## src/rtl/cache_req_arbiter_pkg.sv

```systemverilog
`default_nettype none
// ============================================================================
// Module   : design_params
// Purpose  : op encodings, request struct and FSM states for cache_req_arbiter
// Revision : 1.0
// ============================================================================
package design_params;

   localparam int OP_W     = 2;
   localparam int REQ_ID_W = 3;
   localparam int ADDR_W   = 32;
   localparam int DATA_W   = 32;

   typedef enum logic [1:0] {
      NO_OP = 2'b00,
      READ  = 2'b01,
      WRITE = 2'b10
   } op_e;

   // Default-width view of one request as it leaves the output register.
   typedef struct packed {
      logic [OP_W-1:0]     op;
      logic [REQ_ID_W-1:0] req_id;
      logic [ADDR_W-1:0]   mem_address;
      logic [DATA_W-1:0]   wdata;
   } arb_req_t;

   typedef enum logic [0:0] {
      ST_IDLE    = 1'b0,
      ST_PRESENT = 1'b1
   } arb_state_e;

   function automatic int clog2_min1(input int n);
      return (n > 1) ? $clog2(n) : 1;
   endfunction

endpackage
`default_nettype wire

```

## src/rtl/cache_rr_arbiter.sv

```systemverilog
`default_nettype none
// ============================================================================
// Module   : cache_rr_arbiter
// Purpose  : round-robin picker; first set request at or after rr_ptr wins
// Revision : 1.0
// ============================================================================
module cache_rr_arbiter
   import design_params::*;
#(
   parameter int NUM_REQ = 4,
   parameter int PTR_W   = clog2_min1(NUM_REQ)
)(
   input  logic [NUM_REQ-1:0] req,
   input  logic [PTR_W-1:0]   rr_ptr,
   output logic [NUM_REQ-1:0] grant
);

   int idx;

   // Scan from the farthest offset back to rr_ptr so the nearest hit is kept.
   always_comb begin
      grant = '0;
      idx   = 0;
      for (int k = NUM_REQ - 1; k >= 0; k--) begin
         idx = (int'(rr_ptr) + k) % NUM_REQ;
         if (req[PTR_W'(idx)]) begin
            grant              = '0;
            grant[PTR_W'(idx)] = 1'b1;
         end
      end
   end

endmodule
`default_nettype wire

```

## src/rtl/cache_req_arbiter.sv

```systemverilog
`default_nettype none
// ============================================================================
// Module   : cache_req_arbiter
// Purpose  : N:1 cache request arbiter with request-ID tagging and routing.
//            Optional CACHE_REQ_ARB_STATS_EN adds per-requester grant counters.
// Revision : 1.0
// ============================================================================
module cache_req_arbiter
   import design_params::*;
#(
   parameter int NUM_REQ       = 4,
   parameter int ADDRESS_WIDTH = 32,
   parameter int DATA_WIDTH    = 32,
   parameter int OP            = 2,
   parameter int REQ_ID        = 3
)(
   input  logic                                   clk,
   input  logic                                   reset_n,
   input  logic [NUM_REQ-1:0]                     req_valid,
   input  logic [NUM_REQ-1:0][OP-1:0]             req_op,
   input  logic [NUM_REQ-1:0][ADDRESS_WIDTH-1:0]  req_addr,
   input  logic [NUM_REQ-1:0][DATA_WIDTH-1:0]     req_wdata,
   output logic [NUM_REQ-1:0]                     req_ready,
   output logic                                   cache_valid,
   output logic [OP-1:0]                          cache_op,
   output logic [REQ_ID-1:0]                      cache_req_id,
   output logic [ADDRESS_WIDTH-1:0]               cache_addr,
   output logic [DATA_WIDTH-1:0]                  cache_wdata,
   input  logic                                   cache_ready,
   input  logic                                   rsp_valid,
   input  logic [REQ_ID-1:0]                      rsp_req_id,
   input  logic [DATA_WIDTH-1:0]                  rsp_rdata,
   output logic [NUM_REQ-1:0]                     cli_rsp_valid,
   output logic [DATA_WIDTH-1:0]                  cli_rsp_rdata,
`ifdef CACHE_REQ_ARB_STATS_EN
   output logic [NUM_REQ-1:0][15:0]               grant_count,
`endif
   output logic                                   ids_full,
   output logic                                   err_bad_id
);

   localparam int PTR_W   = clog2_min1(NUM_REQ);
   localparam int NUM_IDS = 1 << REQ_ID;

   arb_state_e          state;
   arb_state_e          state_nxt;
   logic [PTR_W-1:0]    rr_ptr;
   logic [NUM_IDS-1:0]  in_use;
   logic [PTR_W-1:0]    owner [NUM_IDS];
   logic                grant_en;
   logic [NUM_REQ-1:0]  grant_vec;
   logic                grant_any;
   logic [PTR_W-1:0]    grant_idx;
   logic [REQ_ID-1:0]   free_id;
   logic                rsp_hit;
   logic [NUM_IDS-1:0]  set_mask;
   logic [NUM_IDS-1:0]  clr_mask;

   assign ids_full = &in_use;
   // The output register may only be reloaded when it is empty or draining.
   assign grant_en = reset_n && !ids_full && ((state == ST_IDLE) || cache_ready);

   cache_rr_arbiter #(
      .NUM_REQ (NUM_REQ),
      .PTR_W   (PTR_W)
   ) u_rr (
      .req    (req_valid & {NUM_REQ{grant_en}}),
      .rr_ptr (rr_ptr),
      .grant  (grant_vec)
   );

   assign req_ready = grant_vec;
   assign grant_any = |grant_vec;

   always_comb begin
      grant_idx = '0;
      for (int i = 0; i < NUM_REQ; i++) begin
         if (grant_vec[i]) grant_idx = PTR_W'(i);
      end
   end

   // Searched on the registered bitmap, so an ID freed this cycle is not reused.
   always_comb begin
      free_id = '0;
      for (int i = NUM_IDS - 1; i >= 0; i--) begin
         if (!in_use[i]) free_id = REQ_ID'(i);
      end
   end

   assign rsp_hit       = rsp_valid && in_use[rsp_req_id];
   assign cli_rsp_valid = (rsp_hit && reset_n) ? (NUM_REQ'(1) << owner[rsp_req_id]) : '0;
   assign cli_rsp_rdata = rsp_rdata;
   assign set_mask      = grant_any ? (NUM_IDS'(1) << free_id)    : '0;
   assign clr_mask      = rsp_hit   ? (NUM_IDS'(1) << rsp_req_id) : '0;

   always_comb begin
      state_nxt = state;
      case (state)
         ST_IDLE:    if (grant_any)                 state_nxt = ST_PRESENT;
         ST_PRESENT: if (cache_ready && !grant_any) state_nxt = ST_IDLE;
         default:                                   state_nxt = ST_IDLE;
      endcase
   end

   always_ff @(posedge clk or negedge reset_n) begin
      if (!reset_n) state <= ST_IDLE;
      else          state <= state_nxt;
   end

   assign cache_valid = (state == ST_PRESENT);

   always_ff @(posedge clk or negedge reset_n) begin
      if (!reset_n) begin
         cache_op     <= '0;
         cache_req_id <= '0;
         cache_addr   <= '0;
         cache_wdata  <= '0;
         rr_ptr       <= '0;
         in_use       <= '0;
         err_bad_id   <= 1'b0;
         for (int i = 0; i < NUM_IDS; i++) owner[i] <= '0;
      end else begin
         in_use <= (in_use | set_mask) & ~clr_mask;
         if (rsp_valid && !in_use[rsp_req_id]) err_bad_id <= 1'b1;
         if (grant_any) begin
            cache_op       <= req_op[grant_idx];
            cache_addr     <= req_addr[grant_idx];
            cache_wdata    <= req_wdata[grant_idx];
            cache_req_id   <= free_id;
            owner[free_id] <= grant_idx;
            rr_ptr         <= (grant_idx == PTR_W'(NUM_REQ - 1)) ? '0 : grant_idx + PTR_W'(1);
         end
      end
   end

`ifdef CACHE_REQ_ARB_STATS_EN
   always_ff @(posedge clk or negedge reset_n) begin
      if (!reset_n) begin
         grant_count <= '0;
      end else begin
         for (int i = 0; i < NUM_REQ; i++) begin
            if (grant_vec[i] && (grant_count[i] != 16'hFFFF))
               grant_count[i] <= grant_count[i] + 16'd1;
         end
      end
   end
`endif

endmodule
`default_nettype wire

```

## config.mk

```make
export PLATFORM = ihp-sg13g2
export DESIGN_NAME = cache_req_arbiter
export DESIGN_NICKNAME = d
export VERILOG_FILES = /design/src/rtl/cache_req_arbiter_pkg.sv /design/src/rtl/cache_rr_arbiter.sv /design/src/rtl/cache_req_arbiter.sv
export SDC_FILE = /design/constraint.sdc
export NUM_CORES = 1
export LEC_CHECK = 0
export ABC_CLOCK_PERIOD_IN_PS = 3200
export BUFFER_PORTS_ARGS = -buffer_cell sg13g2_buf_2
export CAP_MARGIN = 10
export CORE_UTILIZATION = 35
export DETAILED_ROUTE_END_ITERATION = 16
export PLACE_DENSITY = 0.7
export SETUP_SLACK_MARGIN = 0.02
export SYNTH_ARGS = -nofsm -noshare
export SYNTH_HDL_FRONTEND = slang
export SYNTH_HIERARCHICAL = 1
export SYNTH_SLANG_ARGS = --single-unit
export TNS_END_PERCENT = 10
```

## constraint.sdc

```tcl
create_clock -name clk -period 3.2 [get_ports clk]
set_input_delay 0.8 -clock clk [delete_from_list [all_inputs] [get_ports clk]]
set_output_delay 0.8 -clock clk [all_outputs]
set_load 0.005 [all_outputs]
```

==> results of run 1 <==
==> flip-flops by register name, summed over array words and instances, names as in the netlist <==
signal,cells
cache_addr,32
cache_wdata,32
owner,16
in_use,8
cache_req_id,3
cache_op,2
rr_ptr,2
cache_valid,1
err_bad_id,1
==> routing by layer <==
layer   wire length (um)  global-route usage (%)
Metal4               703                  0.0467
Metal2             17500                    22.6
Metal5                19                       0
Metal3             15800                    15.7
==> kinds of logic (layout without fill, tap and decap cells) <==
family | Yosys count | in the layout | synth area share, %
AOI/OAI and AO/OA | 226 | 226 | 18.2
buffers and inverters | 103 | 452 | 7.37
DFF | 97 | 97 | 41.3
muxes | 91 | 91 | 15.4
other | 1 | 2 | 0.0631
and+or+nand+nor | 262 | 262 | 17.7
==> through the flow <==
stage          setup WS, ns  hold slack, ns  std cells  total power, uW  utilization (%)
5_1_grt               0.521           0.325       1130             4320             47.2
4_1_cts               0.563           0.298       1130             4140             47.2
3_3_place_gp          0.523           0.273       1098             2950             44.6
3_5_place_dp          0.468           0.289       1098             2970             44.6
2_1_floorplan         0.964           0.267        781             2620                -
6_report              0.565           0.294       1130             4130             47.2
==> layout make-up <==
type	count	share of cell area [%]
Clock inverter	15	0.538
Tie cell	2	0.0956
Timing Repair Buffer	409	23.9
Multi-Input combinational cell	579	38.8
Inverter	11	0.406
Clock buffer	17	4.93
Sequential cell	97	31.3
==> placed cells by master, fill, tap and decap left out, drive strengths merged <==
master and n:
nand3 3, and4 1, nor4 1, nor3 5, mux4 6, inv 26
a21o 6, buf 426, tielo 2, mux2 85, dfrbpq 97, or2 3
nand2b 6, a21oi 142, nand3b 2, nor2 11, o21ai 75, nor2b 6
a22oi 3, and3 2, nand4 1, nand2 214, and2 7
==> worst max-delay path, cell delays in order <==
cell	delay, ns
buf_2	0.11
buf_1	0.24
mux4_1	0.29
mux2_1	0.13
or2_1	0.12
nor2_1	0.06
buf_2	0.09
==> synth_stat cells (all sizes together), types with 7 or more instances <==
| master | n | area, um2 |
|---|---|---|
| nand2 | 214 | 1560 |
| a21oi | 142 | 1300 |
| dfrbpq | 97 | 4750 |
| buf | 92 | 786 |
| mux2 | 85 | 1540 |
| o21ai | 75 | 680 |
| inv | 11 | 61.7 |
| nor2 | 11 | 83.5 |
| and2 | 7 | 63.5 |
==> worst max path at each step <==
stage / startpoint / end / slack [ns] / depth (start not counted)
floorplan: rsp_req_id[0] / cli_rsp_valid[0] / 0.96 / 6
global placement: cache_ready / cache_wdata[29] / 0.52 / 15
detailed placement: cache_ready / cache_addr[0] / 0.47 / 15
CTS: rsp_req_id[0] / cli_rsp_valid[1] / 0.56 / 7
global route: rsp_req_id[0] / cli_rsp_valid[1] / 0.52 / 7
finish: rsp_req_id[0] / cli_rsp_valid[1] / 0.57 / 7
==> where the power goes <==
group	internal, uW	switching (uW)
combinational	490	445
clock	763	388
sequential	1940	105
==> flow_metrics.env, run 1 <==
export IMPL_ant_nets=0
export IMPL_worstReg2RegStart="in_use[5]"
export IMPL_holdCritStartpoint="err_bad_id"
export IMPL_area_growth_pct=32.0
export IMPL_rsz0062_at_grt="false"
export IMPL_arrival_ns=1.83
export IMPL_layout_nets=1424
export IMPL_ys_seq_area_share_pct=41.3
export IMPL_core_um2=32100
export IMPL_vias=6571
export IMPL_routedWlPerCell_um=30.1
export IMPL_ir_drop_mv=3.07
export IMPL_synth_seq_cells=97
export IMPL_netlist_area_um2=11500
export IMPL_violations="fanout limit"
export IMPL_grt_pass1_vias=6921
export IMPL_drv_fanout=1
export IMPL_finalHoldViolations=0
export IMPL_clock_skew_ns=0.0218
export IMPL_n_fill_cell=1976
export IMPL_root_buffer="buf_8"
export IMPL_ctsHoldBuffers=0
export IMPL_start_util_pct=35.8
export IMPL_clockBufferDepth=2
export IMPL_ff2ff_setup_slack_ns=0.78
export IMPL_h_tree_depth=4
export IMPL_seq_area_um2=4750
export IMPL_postCtsSetupBuffers=0
export IMPL_setup_viol=0
export IMPL_cp_start_kind="input pin"
export IMPL_io_pins=419
export IMPL_reg2reg_depth=15
export IMPL_status="finished with violations"
export IMPL_placed_cell_area_um2=14400
export IMPL_drt_first_pass_iters=4
export IMPL_fin_crit_ns=2.63
export IMPL_die_y_um=216
export IMPL_synth_main_ff_cell="dfrbpq_1"
export IMPL_power_density_nw_per_um2=272
export IMPL_num_rows=47
export IMPL_final_area_um2=15200
export IMPL_routed_wl_um=34100
export IMPL_diodes=0
export IMPL_place_congestion=0.621
export IMPL_tap_cells=0
export IMPL_clock_latency_ns=0.31
export IMPL_cts_sinks=97
export IMPL_slew_violations=0
export IMPL_die_area_um2=46800
export IMPL_final_min_period_over_clock_period_pct=82.3
export IMPL_holdPathStages=2
export IMPL_grt_max_degree=138
export IMPL_cts_tree="built"
export IMPL_worst_hold_path_type="flop to flop"
export IMPL_io_buffer_count=352
export IMPL_route_detailed_drc=0
export IMPL_cts_resized=0
export IMPL_cp_required_ns=2.40
export IMPL_slew_headroom_pct=87.4
export IMPL_synth_warnings=4
export IMPL_antenna_found_initial=0
export IMPL_max_cap_violations=0
export IMPL_grt_overflow_total=0
export IMPL_path_class="input pin to primary output"
export IMPL_clk_pin_slew_ns=0.03
export IMPL_numCtsBuffers=17
export IMPL_crit_fanout=6
export IMPL_dpl_hpwl_um=27600
export IMPL_multi_input_area_um2=5890
export IMPL_min_to="err_bad_id"
export IMPL_avgViaCountPerCell=5.82
export IMPL_p_leak_uw=1.15
export IMPL_synth_cell_types=33
export IMPL_r2r_end="cache_addr[27]"
export IMPL_drt_iter0_markers=349
export IMPL_drive_gt1_share_pct=34.3
export IMPL_die_w_um=216
export IMPL_grt_use_total_pct=9.43
export IMPL_avgSynthCellArea_um2=14.7
export IMPL_crit_path_end_kind="primary output"
export IMPL_max_slew_worst_pin_slew_ns=0.316
export IMPL_finalSetupTns_ns=0
export IMPL_grt_pass1_wl_um=50000
export IMPL_fmax_ghz=0.380
export IMPL_synthCells=780
(Power assumes the default switching activity.)
==> run 2: changes to the inputs <==
--- a/config.mk
+++ b/config.mk
@@ -5,7 +5,8 @@
 export SDC_FILE = /design/constraint.sdc
 export NUM_CORES = 1
 export LEC_CHECK = 0
-export ABC_CLOCK_PERIOD_IN_PS = 3200
+export ABC_AREA = 1
+export ABC_CLOCK_PERIOD_IN_PS = 2700
 export BUFFER_PORTS_ARGS = -buffer_cell sg13g2_buf_2
 export CAP_MARGIN = 10
 export CORE_UTILIZATION = 35
==> constraint.sdc (replaced) <==
create_clock -name clk -period 2.7 [get_ports clk]
set_input_delay 0.675 -clock clk [delete_from_list [all_inputs] [get_ports clk]]
set_output_delay 0.675 -clock clk [all_outputs]
set_load 0.005 [all_outputs]
==> run 2 against run 1 <==
The flow still finishes with violations (fanout limit). Critical path depth grew 7. Clock skew shrank 0.017 ns. Utilization grew 1.1 points. Synthesized cell count grew 16%. Die area grew 1.0%. Hold slack lost 0.010 ns. Synthesized area grew 1.2%. Power grew 31%. Clock power grew 18%. Largest cell class unchanged.
==> flow_metrics.env, run 2 <==
export IMPL_slew_headroom_pct=90.3
export IMPL_rsz0062_at_grt="false"
export IMPL_arrival_ns=1.79
export IMPL_worst_hold_path_type="flop to flop"
export IMPL_clock_power_share_pct=25.2
export IMPL_grt_pass1_wl_um=55500
export IMPL_p_leak_uw=1.13
export IMPL_crit_chain="buf_2 > nor2b_1 > o21ai_1 > nor2b_1 > nand2_1 > nand2_1 > nand2_1 > o21ai_1 > nor2b_1 > nand2_1 > nand2_1 > nand2_1 > nand2_1 > buf_2"
export IMPL_path_class="input pin to primary output"
export IMPL_synth_seq_cells=97
export IMPL_cp_start_kind="input pin"
export IMPL_ir_drop_mv=5.53
export IMPL_synth_main_ff_cell="dfrbpq_1"
export IMPL_ctsHoldBuffers=0
export IMPL_cpMostUsedCell="nand2_1"
export IMPL_clock_skew_ns=0.00474
export IMPL_antenna_found_initial=0
export IMPL_numCtsBuffers=17
export IMPL_clock_latency_ns=0.30
export IMPL_cp_slowest_stage_delay_ns=0.14
export IMPL_avgViaCountPerCell=5.81
export IMPL_cts_resized=0
export IMPL_dpl_hpwl_um=31500
export IMPL_start_util_pct=36.0
export IMPL_synth_top_area_share_pct=40.8
export IMPL_layout_nets=1579
export IMPL_clockBufferDepth=2
export IMPL_p_sw_share_pct=26.6
export IMPL_final_min_period_over_clock_period_pct=91.3
export IMPL_multi_input_area_um2=5520
export IMPL_layout_common_cells="buf_2 (361), nand2_1 (216), o21ai_1 (211), inv_1 (109), dfrbpq_1 (97)"
export IMPL_routedWlPerCell_um=29.1
export IMPL_n_fill_cell=2009
export IMPL_drt_iter0_markers=463
export IMPL_crit_path_end_kind="primary output"
export IMPL_drive_gt1_share_pct=31.6
export IMPL_postCtsSetupBuffers=0
export IMPL_power_frac_seq_pct=48.4
export IMPL_die_area_um2=47300
export IMPL_status="finished with violations"
export IMPL_violations="fanout limit"
export IMPL_diodes=0
export IMPL_h_tree_depth=4
export IMPL_crit_fanout=4
export IMPL_num_rows=47
export IMPL_route_detailed_drc=0
export IMPL_cts_sinks=97
export IMPL_drt_first_pass_iters=5
export IMPL_grt_overflow_total=0
export IMPL_synth_warnings=4
export IMPL_slew_violations=0
export IMPL_place_congestion=0.613
export IMPL_area_growth_pct=34.2
export IMPL_die_w_um=217
export IMPL_max_slew_worst_pin_slew_ns=0.243
export IMPL_avgSynthCellArea_um2=12.9
export IMPL_finalSetupTns_ns=0
export IMPL_cp_required_ns=2.03
export IMPL_setup_ws_ns=0.236
export IMPL_root_buffer="buf_8"
export IMPL_reg_top3="cache_addr (32), cache_wdata (32), owner (16)"
export IMPL_fmax_ghz=0.406
export IMPL_grt_pass1_vias=7758
export IMPL_grt_use_total_pct=10.4
export IMPL_pre_cts_ws_ns=0.0731
export IMPL_grt_max_degree=73
export IMPL_io_pins=419
export IMPL_clk_pin_slew_ns=0.03
export IMPL_netlist_area_um2=11600
export IMPL_power_density_nw_per_um2=345
export IMPL_cts_tree="built"
export IMPL_synth_cell_types=29
export IMPL_drv_fanout=1
export IMPL_netlist_top_cells_area="dfrbpq_1 (41%), o21ai_1 (16%), nand2_1 (13%), a221oi_1 (8.2%), buf_1 (5.1%)"
export IMPL_finalHoldViolations=0
export IMPL_yosysMostFrequentCell="nand2_1"
export IMPL_ant_nets=0
export IMPL_yosysTopAreaCell="dfrbpq_1"
export IMPL_tap_cells=0
export IMPL_synthCells=901
export IMPL_power_switching_uw=1440
export IMPL_internal_power_uw=3960
export IMPL_comb_power_share_pct=26.4
export IMPL_fin_crit_ns=2.46
export IMPL_vias=7468
export IMPL_setup_viol=0
export IMPL_cpMaxStageDelayCell="nor2b_1"
export IMPL_yosys_top_cells_count="nand2_1 (216), o21ai_1 (211), dfrbpq_1 (97)"
export IMPL_ys_seq_area_share_pct=40.8
export IMPL_routed_wl_um=37400
export IMPL_final_common_cell="buf_2"
export IMPL_io_buffer_count=352
export IMPL_die_y_um=217
export IMPL_max_cap_violations=0
export IMPL_seq_area_um2=4750
export IMPL_core_um2=32300
run 2: changes by cell type after synthesis, moves of 66 or more:
cell and delta:
mux2_1 -85, a221oi_1 +66, inv_1 +84, o21ai_1 +136, a21oi_1 -126
run 2: per-stage QoR:
stage,util [%],instance area (um2),cells,total power [uW],hold slack (ns)
floorplan,-,11700,902,3400,0.266
global placement,45.8,14800,1252,4020,0.274
detailed placement,45.8,14800,1253,4040,0.275
CTS,48.4,15600,1285,5420,0.284
global route,48.4,15600,1285,5680,0.293
finish,48.4,15600,1285,5400,0.284
run 2: kinds of logic (layout without fill, tap and decap cells):
kind of cell,after synthesis,after routing,share of synthesized area [%]
buffers and inverters,194,577,11.8
DFF,97,97,40.8
and+or+nand+nor,311,311,20.8
AOI/OAI and AO/OA,296,296,26.3
xor gates and xnor gates,2,2,0.249
other,1,2,0.0623
run 2: power by group through the flow:
stage / Clock (uW) / Sequential [uW] / Combinational (uW)
floorplan: 0 / 2590 / 809
detailed placement: 0 / 2630 / 1410
global route: 1440 / 2640 / 1600
CTS: 1390 / 2620 / 1420
global placement: 0 / 2630 / 1390
finish: 1360 / 2610 / 1420
run 2: critical path, delay by kind of cell:
kind,cells,cell delay (ns)
AND/OR/NAND/NOR,10,0.75
buffers and inverters,2,0.19
AO/OA/AOI/OAI,2,0.19
run 2: final timing paths:
kind,to,startpoint,slack (ns),cells past startpoint
setup reg to reg,cache_wdata[19],in_use[1],0.41,22
setup / recovery,req_ready[1],reset_n,0.24,14
min in group asynchronous,err_bad_id,reset_n,0.81,2
max in group asynchronous,cache_wdata[16],reset_n,0.92,6
hold reg to reg,err_bad_id,err_bad_id,0.28,1
hold / removal,err_bad_id,err_bad_id,0.28,1
run 2: cell type report:
class	instances	share of cell area (%)
Tie cell	2	0.0929
Multi-Input combinational cell	609	35.3
Sequential cell	97	30.4
Inverter	96	3.44
Clock inverter	15	0.522
Clock buffer	17	4.79
Timing Repair Buffer	449	25.5
run 2: routing by layer:
metal   wire length, um  vias up  share of wire [%]  global-route usage, %
Metal1                -     3842                  -                      -
Metal2            18500     3411                 49                   24.4
Metal3            17500      210                 47                   17.4
Metal4             1380        5                3.7                  0.493
Metal5               12        -              0.032                      0
==> run 3: changes to the inputs <==
--- a/config.mk
+++ b/config.mk
@@ -9,9 +9,11 @@
 export ABC_CLOCK_PERIOD_IN_PS = 2700
 export BUFFER_PORTS_ARGS = -buffer_cell sg13g2_buf_2
 export CAP_MARGIN = 10
-export CORE_UTILIZATION = 35
+export CELL_PAD_IN_SITES_DETAIL_PLACEMENT = 1
+export CELL_PAD_IN_SITES_GLOBAL_PLACEMENT = 2
+export CORE_UTILIZATION = 26
 export DETAILED_ROUTE_END_ITERATION = 16
-export PLACE_DENSITY = 0.7
+export PLACE_DENSITY = 0.89
 export SETUP_SLACK_MARGIN = 0.02
 export SYNTH_ARGS = -nofsm -noshare
 export SYNTH_HDL_FRONTEND = slang
==> run 3 against run 2 <==
Largest cell class unchanged. Design area up 0.53%. The run still ends with fanout limit unresolved. Sequential cell count is the same. Wire length rose by 10%. Utilization shrank 13 points. Largest power group unchanged. First-iteration DRC count down 27%. Die area grew 29%. Critical path depth stayed put. Maximum frequency is 2.6% lower. Count of clock-buffer cells in the layout unchanged.
==> flow_metrics.env, run 3 (synthesized netlist as in run 2, its figures left out) <==
export IMPL_tap_cells=0
export IMPL_avgViaCountPerCell=5.75
export IMPL_n_fill_cell=3329
export IMPL_power_density_nw_per_um2=349
export IMPL_p_sw_share_pct=27.3
export IMPL_num_rows=55
export IMPL_r2r_end="cache_wdata[15]"
export IMPL_dpl_hpwl_um=34600
export IMPL_comb_power_share_pct=27.2
export IMPL_drv_fanout=1
export IMPL_layout_common_cells="buf_2 (363), nand2_1 (215), o21ai_1 (211), inv_1 (109), dfrbpq_1 (95)"
export IMPL_drive_gt1_share_pct=32.3
export IMPL_path_class="input pin to primary output"
export IMPL_clock_power_share_pct=25.1
export IMPL_grt_use_total_pct=8.74
export IMPL_ctsHoldBuffers=0
export IMPL_numCtsBuffers=17
export IMPL_final_area_um2=15700
export IMPL_drt_first_pass_iters=4
export IMPL_routed_wl_um=41100
export IMPL_layout_nets=1579
export IMPL_cts_tree="built"
export IMPL_start_util_pct=26.5
export IMPL_rsz0062_at_grt="false"
export IMPL_grt_pass1_wl_um=59900
export IMPL_final_min_period_over_clock_period_pct=93.6
export IMPL_cp_slowest_stage_delay_ns=0.14
export IMPL_holdPathStages=1
export IMPL_max_slew_worst_pin_slew_ns=0.261
export IMPL_violations="fanout limit"
export IMPL_cpMostUsedCell="nand2_1"
export IMPL_crit_chain="buf_2 > nor2b_1 > o21ai_1 > nor2b_1 > nand2_1 > nand2_1 > inv_1 > o21ai_1 > nor2b_1 > nand2_1 > nand2_1 > nand2_1 > nand2_1 > buf_2"
export IMPL_die_y_um=247
export IMPL_area_growth_pct=34.9
export IMPL_die_w_um=247
export IMPL_metal2_length_um=20500
export IMPL_cpMaxStageDelayCell="o21ai_1"
export IMPL_holdCritStartpoint="err_bad_id"
export IMPL_worstReg2RegStart="in_use[6]"
export IMPL_grt_overflow_total=0
export IMPL_placed_cell_area_um2=14900
export IMPL_h_tree_depth=4
export IMPL_reg_top3="cache_addr (32), cache_wdata (32), owner (16)"
export IMPL_fmax_ghz=0.395
export IMPL_root_buffer="buf_8"
export IMPL_cp_required_ns=2.03
export IMPL_slew_headroom_pct=89.6
export IMPL_grt_max_degree=73
export IMPL_crit_path_end_kind="primary output"
export IMPL_final_util_pct=35.8
export IMPL_status="finished with violations"
export IMPL_final_common_cell="buf_2"
export IMPL_worst_hold_path_type="flop to flop"
export IMPL_finalSetupTns_ns=0
export IMPL_dr_wl_metal4_um=666
export IMPL_p_leak_uw=1.73
export IMPL_power_switching_uw=1500
export IMPL_cp_start_kind="input pin"
export IMPL_min_to="err_bad_id"
export IMPL_ir_drop_mv=3.84
export IMPL_clock_latency_ns=0.30
export IMPL_slew_violations=0
export IMPL_routedWlPerCell_um=32.0
export IMPL_grt_pass1_vias=8097
export IMPL_io_buffer_count=352
export IMPL_internal_power_uw=3980
export IMPL_ff2ff_setup_slack_ns=0.33
export IMPL_wl_metal3_um=20000
export IMPL_io_pins=419
export IMPL_power_frac_seq_pct=47.7
export IMPL_route_detailed_drc=0
export IMPL_max_cap_violations=0
export IMPL_crit_fanout=4
export IMPL_setup_viol=0
export IMPL_reg2reg_depth=21
export IMPL_clock_skew_ns=0.00725
export IMPL_antenna_found_initial=0
export IMPL_arrival_ns=1.85
export IMPL_vias=7385
export IMPL_clk_pin_slew_ns=0.03
export IMPL_ant_nets=0
export IMPL_fin_crit_ns=2.53
export IMPL_die_area_um2=60800
export IMPL_core_um2=43900
export IMPL_cts_sinks=97
export IMPL_diodes=0
export IMPL_clockBufferDepth=2
export IMPL_place_congestion=0.613
export IMPL_finalHoldViolations=0
export IMPL_drt_iter0_markers=336
-- run 3: cell types whose count changed in the layout (fill, tap and decap cells not counted), moves of 2 or more --
| cell | previous run | this run |
|---|---|---|
| buf_4 | 7 | 2 |
| dfrbpq_1 | 97 | 95 |
| nor2b_1 | 16 | 14 |
| buf_8 | 2 | 8 |
| buf_2 | 361 | 363 |
| dfrbpq_2 | 0 | 2 |
| nor2b_2 | 2 | 4 |
| buf_1 | 80 | 77 |
-- run 3: worst max-delay path by stage --
| stage | depth (start not counted) | end | startpoint |
|---|---|---|---|
| finish | 14 | req_ready[1] | reset_n |
| global route | 16 | req_ready[1] | in_use[6] |
| CTS | 16 | req_ready[1] | in_use[0] |
| detailed placement | 21 | cache_wdata[3] | reset_n |
| global placement | 19 | cache_wdata[17] | reset_n |
| floorplan | 21 | in_use[5] | reset_n |
-- run 3: through the flow --
| stage | total power, uW | hold WS (ns) | cells | setup WS, ns |
|---|---|---|---|---|
| detailed placement | 4120 | 0.278 | 1253 | 0.0411 |
| global placement | 4080 | 0.273 | 1253 | 0.110 |
| CTS | 5520 | 0.289 | 1285 | 0.106 |
| finish | 5480 | 0.284 | 1285 | 0.172 |
| global route | 5790 | 0.299 | 1285 | 0.0297 |
| floorplan | 3400 | 0.266 | 902 | 0.437 |
-- run 3: what timing repair did --
item / 4_1_cts / 5_1_grt
setup buffers: 0 / 0
resized for setup: 0 / 7
setup endpoints to repair: 0 / 3
-- run 3: worst max-delay path, delay by kind of cell --
family	cells	cell delay [ns]
and+or+nand+nor	9	0.67
AOI/OAI and AO/OA	2	0.28
buffers and inverters	3	0.22
-- run 3: area by class of cell --
type                       instances  area, um2  area share [%]
inverter                          96        537            3.42
clock inverter                    15       81.6           0.520
tie                                2       14.5          0.0924
timing repair buffer             449       4050            25.7
clock buffer                      17        749            4.77
multi-input combinational        609       5530            35.2
sequential                        97       4760            30.3
-- run 3: routing by layer --
metal	part of all wire [%]	GRT usage, %	vias up
Metal5	0	0	-
Metal4	1.6	0.207	0
Metal3	49	15.1	80
Metal2	50	20.1	3464
Metal1	-	-	3841
-- run 3: power by group through the flow --
stage          Sequential (uW)  Clock, uW  Combinational, uW
2_1_floorplan             2590          0                809
3_3_place_gp              2630          0               1450
3_5_place_dp              2630          0               1480
4_1_cts                   2620       1410               1490
5_1_grt                   2650       1460               1680
6_report                  2620       1370               1490
